### config.mk
export PLATFORM = ihp-sg13g2
export DESIGN_NAME = mem_arbiter
export DESIGN_NICKNAME = d
export VERILOG_FILES = /design/src/rtl/common_types_pkg.sv /design/src/rtl/arb_select.sv /design/src/rtl/mem_arbiter.sv
export SDC_FILE = /design/constraint.sdc
export NUM_CORES = 1
export LEC_CHECK = 0
export BUFFER_PORTS_ARGS = -buffer_cell sg13g2_buf_2
export CAP_MARGIN = 10
export CORE_MARGIN = 20
export CORE_UTILIZATION = 33
export CTS_CLUSTER_SIZE = 8
export DETAILED_ROUTE_END_ITERATION = 12
export PLACE_DENSITY = 0.91
export SLEW_MARGIN = 20
export SYNTH_ARGS = -nofsm -noshare
export SYNTH_HDL_FRONTEND = slang
export SYNTH_SLANG_ARGS = --single-unit
### constraint.sdc
create_clock -name clk -period 3.89 [get_ports clk]
set_clock_uncertainty 0.05 [all_clocks]
set_input_delay 0.778 -clock clk [delete_from_list [all_inputs] [get_ports clk]]
set_output_delay 0.778 -clock clk [all_outputs]
set_load 0.02 [all_outputs]
### src/rtl/common_types_pkg.sv
// common_types_pkg -- shared types for the memory arbiter slice.
//   ram_state_t : status reported by the RAM; RAM_DONE marks the completing cycle.
//   arb_state_t : arbiter FSM states.
//   onehot_any  : helper used to flag a non-empty request or enable vector.
package common_types_pkg;

  typedef enum logic [1:0] {
    RAM_IDLE = 2'd0,
    RAM_BUSY = 2'd1,
    RAM_DONE = 2'd2,
    RAM_ERR  = 2'd3
  } ram_state_t;

  typedef enum logic {
    IDLE = 1'b0,
    BUSY = 1'b1
  } arb_state_t;

  // True when any bit of an 8-bit vector is set.
  function automatic logic onehot_any(input logic [7:0] vec);
    return |vec;
  endfunction

endpackage

### src/rtl/arb_select.sv
// arb_select -- rotating fixed-priority picker.
//   req   : request vector, one bit per port
//   ptr   : index of the highest-priority port for this decision
//   grant : one-hot grant (all zero when nothing is requesting)
// The request vector is rotated so that port ptr lands at bit 0, a plain
// lowest-index-wins pick is made, and the result is rotated back.
module arb_select #(
  parameter int NPORTS = 3,
  parameter int PTR_W  = 2
) (
  input  logic [NPORTS-1:0] req,
  input  logic [PTR_W-1:0]  ptr,
  output logic [NPORTS-1:0] grant
);

  logic [2*NPORTS-1:0] dbl_req_s;
  logic [2*NPORTS-1:0] dbl_gnt_s;
  logic [NPORTS-1:0]   rot_req_s;
  logic [NPORTS-1:0]   rot_gnt_s;
  logic                found_s;

  // Rotate, pick lowest set bit, rotate back.
  always_comb begin
    dbl_req_s = {req, req} >> ptr;
    rot_req_s = dbl_req_s[NPORTS-1:0];
    rot_gnt_s = '0;
    found_s   = 1'b0;
    for (int i = 0; i < NPORTS; i++) begin
      if (rot_req_s[i] && !found_s) begin
        rot_gnt_s[i] = 1'b1;
        found_s      = 1'b1;
      end else begin
        found_s = found_s;
      end
    end
    dbl_gnt_s = {rot_gnt_s, rot_gnt_s} << ptr;
    grant     = dbl_gnt_s[2*NPORTS-1:NPORTS];
  end

endmodule

### src/rtl/mem_arbiter.sv
// mem_arbiter -- arbitrates NPORTS requesters onto a single RAM port.
//   clk, nrst               : clock, synchronous active-low reset
//   req_ren/wen/addr/store  : per-port request (write wins over read)
//   req_wait                : per-port stall, low only in the completing cycle
//   req_load                : RAM read data broadcast to every port
//   ram_ren/wen/addr/store  : RAM request, driven from the granted port in BUSY
//   ram_state, ram_load     : RAM status and read data
// Build option: define MEM_ARB_RR_EN for round-robin arbitration; otherwise
// fixed priority with port 0 highest and no pointer register.
module mem_arbiter
  import common_types_pkg::*;
#(
  parameter int NPORTS = 3,
  parameter int ADDR_W = 32,
  parameter int DATA_W = 32
) (
  input  logic                                clk,
  input  logic                                nrst,
  input  logic [NPORTS-1:0]                   req_ren,
  input  logic [NPORTS-1:0][DATA_W/8-1:0]     req_wen,
  input  logic [NPORTS-1:0][ADDR_W-1:0]       req_addr,
  input  logic [NPORTS-1:0][DATA_W-1:0]       req_store,
  output logic [NPORTS-1:0]                   req_wait,
  output logic [DATA_W-1:0]                   req_load,
  output logic                                ram_ren,
  output logic [DATA_W/8-1:0]                 ram_wen,
  output logic [ADDR_W-1:0]                   ram_addr,
  output logic [DATA_W-1:0]                   ram_store,
  input  ram_state_t                          ram_state,
  input  logic [DATA_W-1:0]                   ram_load
);

  localparam int WEN_W = DATA_W / 8;
  localparam int PTR_W = (NPORTS > 1) ? $clog2(NPORTS) : 1;

  arb_state_t        state_r;
  logic [NPORTS-1:0] grant_r;
  logic [NPORTS-1:0] req_s;
  logic [NPORTS-1:0] sel_s;
  logic [PTR_W-1:0]  ptr_s;
  logic              gnt_req_s;
  logic              active_s;
  logic              done_s;
  logic              mux_ren_s;
  logic [WEN_W-1:0]  mux_wen_s;
  logic [ADDR_W-1:0] mux_addr_s;
  logic [DATA_W-1:0] mux_store_s;

  // Per-port request detect and AND-OR mux of the granted port's inputs.
  always_comb begin
    req_s       = '0;
    mux_ren_s   = 1'b0;
    mux_wen_s   = '0;
    mux_addr_s  = '0;
    mux_store_s = '0;
    for (int i = 0; i < NPORTS; i++) begin
      req_s[i]    = req_ren[i] | (|req_wen[i]);
      mux_ren_s   = mux_ren_s | (req_ren[i] & grant_r[i]);
      mux_wen_s   = mux_wen_s | (req_wen[i] & {WEN_W{grant_r[i]}});
      mux_addr_s  = mux_addr_s | (req_addr[i] & {ADDR_W{grant_r[i]}});
      mux_store_s = mux_store_s | (req_store[i] & {DATA_W{grant_r[i]}});
    end
  end

  arb_select #(
    .NPORTS (NPORTS),
    .PTR_W  (PTR_W)
  ) u_arb_select (
    .req   (req_s),
    .ptr   (ptr_s),
    .grant (sel_s)
  );

`ifdef MEM_ARB_RR_EN
  logic [PTR_W-1:0] ptr_r;
  logic [PTR_W-1:0] sel_idx_s;

  // One-hot to index of the port being granted this cycle.
  always_comb begin
    sel_idx_s = '0;
    for (int i = 0; i < NPORTS; i++) begin
      sel_idx_s = sel_idx_s | (sel_s[i] ? PTR_W'(i) : '0);
    end
  end

  // Search start: one past the last granted port, wrapping at NPORTS.
  always_ff @(posedge clk) begin
    if (!nrst) begin
      ptr_r <= '0;
    end else if (state_r == IDLE && (|req_s)) begin
      ptr_r <= (sel_idx_s == PTR_W'(NPORTS - 1)) ? '0 : sel_idx_s + PTR_W'(1);
    end else begin
      ptr_r <= ptr_r;
    end
  end

  assign ptr_s = ptr_r;
`else
  assign ptr_s = '0;
`endif

  // A granted port that withdraws its request kills the strobes immediately.
  assign gnt_req_s = |(grant_r & req_s);
  assign active_s  = (state_r == BUSY) && nrst && gnt_req_s;
  assign done_s    = active_s && (ram_state == RAM_DONE);

  assign ram_wen   = active_s ? mux_wen_s : '0;
  assign ram_ren   = active_s & mux_ren_s & ~(|mux_wen_s);
  assign ram_addr  = active_s ? mux_addr_s : '0;
  assign ram_store = active_s ? mux_store_s : '0;
  assign req_wait  = ~(grant_r & {NPORTS{done_s}});
  assign req_load  = ram_load;

  // Arbiter FSM: grant in IDLE, hold the grant until done or withdrawn.
  always_ff @(posedge clk) begin
    if (!nrst) begin
      state_r <= IDLE;
      grant_r <= '0;
    end else begin
      case (state_r)
        IDLE: begin
          if (|req_s) begin
            state_r <= BUSY;
            grant_r <= sel_s;
          end else begin
            state_r <= IDLE;
            grant_r <= '0;
          end
        end
        BUSY: begin
          if (done_s || !gnt_req_s) begin
            state_r <= IDLE;
            grant_r <= '0;
          end else begin
            state_r <= BUSY;
            grant_r <= grant_r;
          end
        end
        default: begin
          state_r <= IDLE;
          grant_r <= '0;
        end
      endcase
    end
  end

endmodule

==> results.py, run 1 <==
metrics = {
    "run_status": {
        "status": "finished, final reports clean",
    },
    "placed_design": {
        "placed_cell_area_um2": 5480,
        "place_hpwl_mm": 16.1,
        "dpl_worst_slack_ns": 0.743,
        "dpl.cell_count": 588,
        "gp_congestion": 0.679,
        "numPortBuffers": 282,
    },
    "routing": {
        "postRouteAntennaNets": 0,
        "drt_pass1_iterations": 4,
        "vias_per_cell": 5.91,
        "num_vias": 3495,
        "routedWlPerCell_um": 30.1,
        "drc_errors": 0,
        "routed_wl_mm": 17.8,
        "drtIter0Drc": 284,
    },
    "synthesis": {
        "netlist_instances": 319,
        "ys_warn_count": 1,
        "synth_largest_area_cell": "a22oi_1",
        "syn_avg_cell_area_um2": 9.89,
        "ys_top_cells_by_area": "a22oi_1 22%, a21oi_1 19%, nand2_1 16%",
        "ys_seq_area_share_pct": 6.22,
        "synth_cell_types": 24,
        "synth_top_area_share_pct": 22.0,
        "synth_area_um2": 3160,
        "ys_ff_latch": 4,
    },
    "floorplan": {
        "coreArea_um2": 9210,
        "rows": 25,
        "die_height_um": 138,
        "taps": 0,
        "start_util_pct": 34.3,
        "die-area_um2": 19000,
        "fp.dieW_um": 138,
        "io_pins": 347,
    },
    "sta": {
        "tns_ns": 0,
        "setup_viol": 0,
        "rsz0062_at_grt": "no",
        "worst_slew_pin_slew_ns": 0.570,
        "min_period_ns": 3.13,
        "hold_viol_final": 0,
        "maxSlewViolCount": 0,
        "fin_crit_sh_pct": 80.4,
        "relSlewSlack_pct": 77.3,
        "setup_slack_ns": 0.764,
        "fmax_ghz": 0.320,
        "drv_fanout": 0,
        "hold_ws_ns": 0.389,
    },
    "flow_run": {
        "drv_cap": 0,
    },
    "worst_setup_path": {
        "crit_arrival_ns": 2.30,
        "cp-start-kind": "input pin",
        "crit_fanout": 8,
        "rr_endpoint": "grant_r[2]$_SDFFE_PN0P_",
        "worstRegToRegCells": 5,
        "required_ns": 3.06,
        "reg2reg_from": "grant_r[2]$_SDFFE_PN0P_",
        "setup.worst_path.class": "input pin to primary output",
        "endpoint_kind": "primary output",
        "rrSetupSlack_ns": 2.79,
    },
    "clocking": {
        "h-tree-depth": 1,
        "postCtsResizedCells": 0,
        "tritoncts": "done",
        "clock_latency_ns": 0.15,
        "cts-buffers-inserted": 3,
        "cts_setup_buffers": 0,
        "cts-root-buf": "buf_4",
        "cts.sinks": 4,
        "cts_buffer_depth": 2,
        "clk_pin_slew_ns": 0.03,
        "hold_buffers": 0,
    },
    "hold_path": {
        "worstHoldPathCells": 3,
        "hold_start": "state_r$_SDFF_PN0_",
        "hold_path_end": "state_r$_SDFF_PN0_",
        "min_path_type": "flip-flop to flip-flop",
    },
    "layout": {
        "area_growth_pct": 75.0,
        "fin_util_pct": 60.0,
        "final_nets": 836,
        "fillers": 545,
        "final_common_cell": "buf_2",
        "mostFrequentLayoutCells": "285 x buf_2, 68 x nand2_1, 67 x a21oi_1",
        "fin_cells": 591,
        "layout-drive-gt1-share_pct": 49.6,
        "antenna_cells": 0,
        "final_area_um2": 5520,
    },
    "grt": {
        "use_metal2_pct": 31.6,
        "use_metal3_pct": 18.1,
        "grt_pass1_vias": 3191,
        "grt_usage_pct": 12.1,
        "grt_overflow_total": 0,
        "grt_max_degree": 9,
        "grt_pass1_wl_mm": 25.3,
        "grt-busiest-layer": "Metal2",
        "metal4_usage_pct": 0.368,
        "antenna_found_initial": 0,
    },
    "power_and_ir_drop": {
        "p_total_mw": 0.303,
        "cellPowerDensity_nw_per_um2": 54.8,
        "power.leakage_nw": 266,
        "peakVddDrop_mv": 0.850,
    },
}
[per-layer routing]
metal | part of all wire, % | routed length (um) | up-vias
Metal5 | 0.16 | 29 | -
Metal4 | 5.6 | 994 | 4
Metal3 | 44 | 7840 | 202
Metal2 | 50 | 8900 | 1613
Metal1 | - | - | 1676
[registers in the layout, summed over array words and instances, names as in the netlist]
name	flops
grant_r	3
state_r	1
[report_power, final]
part	switching [mW]	internal, mW
clock	0.0106	0.0279
combinational	0.101	0.0985
sequential	0.00331	0.0616
total	0.115	0.188
[critical path: stages]
cell      delay (ns)
buf_2           0.06
or4_1           0.23
or2_1           0.15
a221oi_1        0.48
buf_4           0.26
buf_1           0.17
a21oi_1         0.07
buf_2           0.11
[area by class of cell]
class / instances / area [um^2] / share of cell area, %
clock buffers: 3 / 43.5 / 0.788
inverters: 4 / 21.8 / 0.394
multi-input cells: 246 / 2310 / 41.9
flip-flops and latches: 4 / 196 / 3.55
tie cells: 4 / 29.0 / 0.526
repair buffers: 330 / 2920 / 52.9
[worst max path at each step]
stage | from | slack, ns | depth (start not counted) | to
final | req_wen[9] | 0.76 | 8 | ram_addr[24]
after global placement | req_wen[9] | 0.85 | 8 | ram_addr[0]
after CTS | req_wen[9] | 0.71 | 8 | ram_addr[24]
after floorplan | req_wen[9] | 1.45 | 6 | req_wait[2]
after detailed placement | req_wen[9] | 0.74 | 8 | ram_addr[24]
after global routing | req_wen[9] | 0.61 | 8 | ram_addr[26]
[logic make-up after synthesis]
family / Yosys count / share of synthesized area [%]
other: 1 / 0.230
buffers and inverters: 68 / 20.3
and+or+nand+nor: 99 / 25.9
DFF: 4 / 6.22
AOI/OAI and AO/OA: 147 / 47.4
[cell usage after synthesis]
master	instances
a21o_1	4
a21oi_1	67
a221oi_1	6
a22oi_1	64
and2_1	6
and3_1	2
buf_1	56
buf_16	1
buf_8	7
dfrbpq_1	4
inv_1	4
nand2_1	68
nand2b_1	2
nand3_1	5
nand4_1	1
nor2_1	5
nor2b_1	2
nor3_1	1
nor4_2	2
o21ai_1	6
or2_1	2
or3_2	2
or4_1	1
tiehi	1
(Power assumes the default switching activity.)
==> inputs of run 2 (changes only) <==
Settings changed: CORE_UTILIZATION 33 to 28, PLACE_DENSITY 0.91 to 0.83.
Clock period 3.89 ns to 2.7 ns, I/O delays scaled along.
==> results.py, run 2 (synthesis results as in run 1) <==
metrics = {
    "sta": {
        "setup_viol": 0,
        "maxSlewViolCount": 0,
        "hold_ws_ns": 0.344,
        "fmax_ghz": 0.436,
        "drv_fanout": 0,
        "min_period_ns": 2.30,
        "worst_slew_pin_slew_ns": 0.230,
        "rsz0062_at_grt": "no",
        "hold_viol_final": 0,
        "tns_ns": 0,
        "fin_crit_sh_pct": 85.0,
        "relSlewSlack_pct": 90.8,
    },
    "worst_setup_path": {
        "reg2reg_from": "grant_r[2]$_SDFFE_PN0P_",
        "crit_fanout": 8,
        "rrSetupSlack_ns": 1.49,
        "critPathLaunch": "req_wen[9]",
        "crit_arrival_ns": 1.71,
        "rr_endpoint": "grant_r[2]$_SDFFE_PN0P_",
        "setup.worst_path.class": "input pin to primary output",
        "worstRegToRegCells": 6,
        "cp-start-kind": "input pin",
        "endpoint_kind": "primary output",
        "required_ns": 2.11,
        "endpoint": "ram_store[7]",
    },
    "clocking": {
        "cts_setup_buffers": 0,
        "cts.sinks": 4,
        "cts-buffers-inserted": 3,
        "cts_buffer_depth": 2,
        "tritoncts": "done",
        "h-tree-depth": 1,
        "clock_latency_ns": 0.15,
        "cts-root-buf": "buf_4",
        "clk_pin_slew_ns": 0.03,
        "hold_buffers": 0,
        "postCtsResizedCells": 0,
    },
    "power_and_ir_drop": {
        "peakVddDrop_mv": 0.801,
        "p_total_mw": 0.433,
        "cellPowerDensity_nw_per_um2": 78.6,
        "power.leakage_nw": 352,
    },
    "floorplan": {
        "rows": 27,
        "coreArea_um2": 10800,
        "die-area_um2": 21400,
        "die_height_um": 146,
        "fp.dieW_um": 146,
        "taps": 0,
        "start_util_pct": 29.3,
        "io_pins": 347,
    },
    "hold_path": {
        "min_path_type": "flip-flop to flip-flop",
        "worstHoldPathCells": 2,
    },
    "routing": {
        "routedWlPerCell_um": 30.3,
        "drt_pass1_iterations": 4,
        "drc_errors": 0,
        "vias_per_cell": 5.68,
        "routed_wl_mm": 17.9,
        "drtIter0Drc": 204,
        "num_vias": 3357,
        "postRouteAntennaNets": 0,
    },
    "flow_run": {
        "drv_cap": 0,
    },
    "layout": {
        "top_regs": "grant_r: 3 flops, state_r: 1 flops",
        "area_growth_pct": 74.6,
        "final_area_um2": 5510,
        "final_common_cell": "buf_2",
        "mostFrequentLayoutCells": "282 x buf_2, 68 x nand2_1, 67 x a21oi_1",
        "antenna_cells": 0,
        "fin_util_pct": 51.1,
        "final_nets": 836,
        "largest_reg_flops": 3,
        "layout-drive-gt1-share_pct": 48.9,
        "top_register": "grant_r",
    },
    "grt": {
        "grt_overflow_total": 0,
        "grt_max_degree": 9,
        "antenna_found_initial": 0,
        "grt_pass1_wl_mm": 24.8,
        "grt_usage_pct": 10.5,
        "grt_pass1_vias": 3190,
    },
    "placed_design": {
        "placed_cell_area_um2": 5470,
        "numPortBuffers": 282,
        "gp_congestion": 0.652,
        "place_hpwl_mm": 16.2,
    },
    "run_status": {
        "status": "finished, final reports clean",
    },
}
-- run 2: changes by cell type in the layout (fill, tap and decap cells not counted) --
cell / change
buf_1: +4
buf_2: -3
buf_4: -1
-- run 2: worst min-delay path by stage --
stage,from,endpoint,slack [ns]
2_1_floorplan,state_r$_SDFF_PN0_,state_r$_SDFF_PN0_,0.32
4_1_cts,grant_r[1]$_SDFFE_PN0P_,grant_r[1]$_SDFFE_PN0P_,0.35
3_3_place_gp,grant_r[1]$_SDFFE_PN0P_,grant_r[1]$_SDFFE_PN0P_,0.34
5_1_grt,grant_r[1]$_SDFFE_PN0P_,grant_r[1]$_SDFFE_PN0P_,0.38
6_report,grant_r[1]$_SDFFE_PN0P_,grant_r[1]$_SDFFE_PN0P_,0.34
3_5_place_dp,grant_r[1]$_SDFFE_PN0P_,grant_r[1]$_SDFFE_PN0P_,0.34
-- run 2: metrics by stage --
step	std cells	setup WS (ns)
after CTS	591	0.413
final	591	0.405
after floorplan	322	0.734
after detailed placement	588	0.416
after global routing	591	0.308
after global placement	588	0.448
-- run 2: final cells by class --
class	instances	area, um^2
sequential	4	196
tie	4	29.0
timing repair buffer	330	2910
inverter	4	21.8
multi-input combinational	246	2310
fill	725	5270
clock buffer	3	43.5
-- run 2: critical path: stages --
cell	delay, ns
buf_2	0.06
or4_1	0.21
or2_1	0.14
a221oi_1	0.16
buf_1	0.21
buf_1	0.20
a21oi_1	0.07
buf_2	0.11
-- run 2: metal layers --
metal	vias to the layer above	wire [um]	global-route usage (%)
Metal5	-	0	0
Metal4	0	682	0.237
Metal2	1530	9610	27.4
Metal1	1678	-	-
Metal3	149	7620	15.8
-- run 2: where the power goes --
group          internal [mW]  switching [mW]
clock network         0.0403          0.0153
logic                  0.140           0.145
registers             0.0888         0.00411
==> inputs of run 3 (changes only) <==
Settings changed: CORE_UTILIZATION 28 to 33, PLACE_DENSITY 0.83 to 0.91.
Clock period 2.7 ns to 2.95 ns, I/O delays scaled along.
==> results.py, run 3 (synthesis results as in run 1) <==
metrics = {
    "run_status": {
        "status": "finished, final reports clean",
    },
    "sta": {
        "drv_fanout": 0,
        "maxSlewViolCount": 0,
        "rsz0062_at_grt": "no",
        "setup_viol": 0,
        "relSlewSlack_pct": 91.0,
        "hold_viol_final": 0,
        "setup_slack_ns": 0.393,
        "tns_ns": 0,
        "worst_slew_pin_slew_ns": 0.225,
        "fin_crit_sh_pct": 86.7,
        "min_period_ns": 2.56,
        "fmax_ghz": 0.391,
    },
    "placed_design": {
        "numPortBuffers": 282,
        "place_hpwl_mm": 16.3,
        "dpl_worst_slack_ns": 0.456,
        "gp_congestion": 0.680,
    },
    "clocking": {
        "postCtsResizedCells": 0,
        "cts.sinks": 4,
        "hold_buffers": 0,
        "cts-root-buf": "buf_4",
        "cts-buffers-inserted": 3,
        "clk_pin_slew_ns": 0.03,
        "h-tree-depth": 1,
        "clock_latency_ns": 0.16,
        "tritoncts": "done",
        "cts_buffer_depth": 2,
        "cts_setup_buffers": 0,
    },
    "routing": {
        "postRouteAntennaNets": 0,
        "routedWlPerCell_um": 30.3,
        "drt_pass1_iterations": 4,
        "num_vias": 3509,
        "routed_wl_mm": 18.0,
        "vias_per_cell": 5.92,
        "drtIter0Drc": 251,
        "drc_errors": 0,
    },
    "worst_setup_path": {
        "worst_path_max_delay_cell": "or4_1",
        "rrSetupSlack_ns": 1.80,
        "endpoint_kind": "primary output",
        "reg2reg_from": "grant_r[2]$_SDFFE_PN0P_",
        "critPathLaunch": "req_wen[9]",
        "cp_cell_sequence": "buf_2, or4_1, or2_1, a221oi_1, buf_1, buf_1, buf_1, a21oi_1, buf_2",
        "worstRegToRegCells": 5,
        "cp-start-kind": "input pin",
        "rr_endpoint": "grant_r[0]$_SDFFE_PN0P_",
        "setup.worst_path.class": "input pin to primary output",
        "crit_arrival_ns": 1.92,
        "required_ns": 2.31,
        "crit_fanout": 8,
        "max_stage_delay_ns": 0.22,
        "path_common_cell": "buf_1",
    },
    "grt": {
        "grt_overflow_total": 0,
        "grt_pass1_vias": 3269,
        "grt_max_degree": 9,
        "grt_usage_pct": 12.2,
        "antenna_found_initial": 0,
        "grt_pass1_wl_mm": 25.4,
    },
    "layout": {
        "fillers": 557,
        "antenna_cells": 0,
        "largest_reg_flops": 3,
        "layout-drive-gt1-share_pct": 48.7,
        "mostFrequentLayoutCells": "282 x buf_2, 68 x nand2_1, 67 x a21oi_1",
        "multi_input_area_um2": 2310,
        "ff_latch_area_um2": 196,
        "final_common_cell": "buf_2",
        "area_growth_pct": 75.1,
        "final_nets": 838,
        "top_regs": "grant_r: 3 flops, state_r: 1 flops",
        "top_register": "grant_r",
    },
    "power_and_ir_drop": {
        "cellPowerDensity_nw_per_um2": 72.5,
        "peakVddDrop_mv": 1.43,
        "power.leakage_nw": 265,
    },
    "hold_path": {
        "worstHoldPathCells": 2,
        "hold_start": "grant_r[0]$_SDFFE_PN0P_",
        "hold_path_end": "grant_r[0]$_SDFFE_PN0P_",
        "min_path_type": "flip-flop to flip-flop",
    },
    "floorplan": {
        "taps": 0,
        "die-area_um2": 19000,
        "die_height_um": 138,
        "start_util_pct": 34.3,
        "io_pins": 347,
        "fp.dieW_um": 138,
        "rows": 25,
        "coreArea_um2": 9210,
    },
    "flow_run": {
        "drv_cap": 0,
    },
}
-- run 3: cell types whose count changed in the layout (fill, tap and decap cells not counted), sizes merged --
cell	delta
buf	+2
-- run 3: layout make-up --
cell class                 count  area share (%)
clock buffer                   3           0.788
inverter                       4           0.394
multi-input combinational    246            41.9
sequential                     4            3.55
tie                            4           0.525
timing repair buffer         332            52.9
-- run 3: critical path: cells and delay by family --
family	cells	cell delay, ns
AND/OR/NAND/NOR	2	0.36
AO/OA/AOI/OAI	2	0.25
buffers and inverters	5	0.71
-- run 3: how the worst max path moves through the flow --
stage | endpoint | slack [ns] | cells after the start
floorplan | req_wait[2] | 0.88 | 6
global placement | ram_store[2] | 0.50 | 9
detailed placement | ram_store[5] | 0.46 | 9
CTS | ram_store[5] | 0.40 | 9
global route | ram_store[3] | 0.29 | 9
finish | ram_store[5] | 0.39 | 9
-- run 3: metal layers --
metal / vias up / track usage [%] / wire (um)
Metal1: 1682 / - / -
Metal4: 0 / 0.932 / 1450
Metal2: 1609 / 31.9 / 8820
Metal3: 218 / 17.9 / 7720
Metal5: - / 0 / 0
-- run 3: power by group --
| group | total, mW | internal (mW) | switching [mW] |
|---|---|---|---|
| sequential | 0.0852 | 0.0812 | 0.00400 |
| combinational | 0.263 | 0.129 | 0.134 |
| clock | 0.0522 | 0.0369 | 0.0152 |
-- run 3: per-stage QoR --
| stage | power [mW] | instance area (um^2) | cells | util [%] | hold WS (ns) |
|---|---|---|---|---|---|
| floorplan | 0.238 | 3180 | 322 | - | 0.320 |
| global placement | 0.333 | 5480 | 590 | 59.5 | 0.360 |
| detailed placement | 0.343 | 5480 | 590 | 59.5 | 0.365 |
| CTS | 0.397 | 5520 | 593 | 60.0 | 0.377 |
| global route | 0.426 | 5520 | 593 | 60.0 | 0.394 |
| finish | 0.401 | 5520 | 593 | 60.0 | 0.376 |
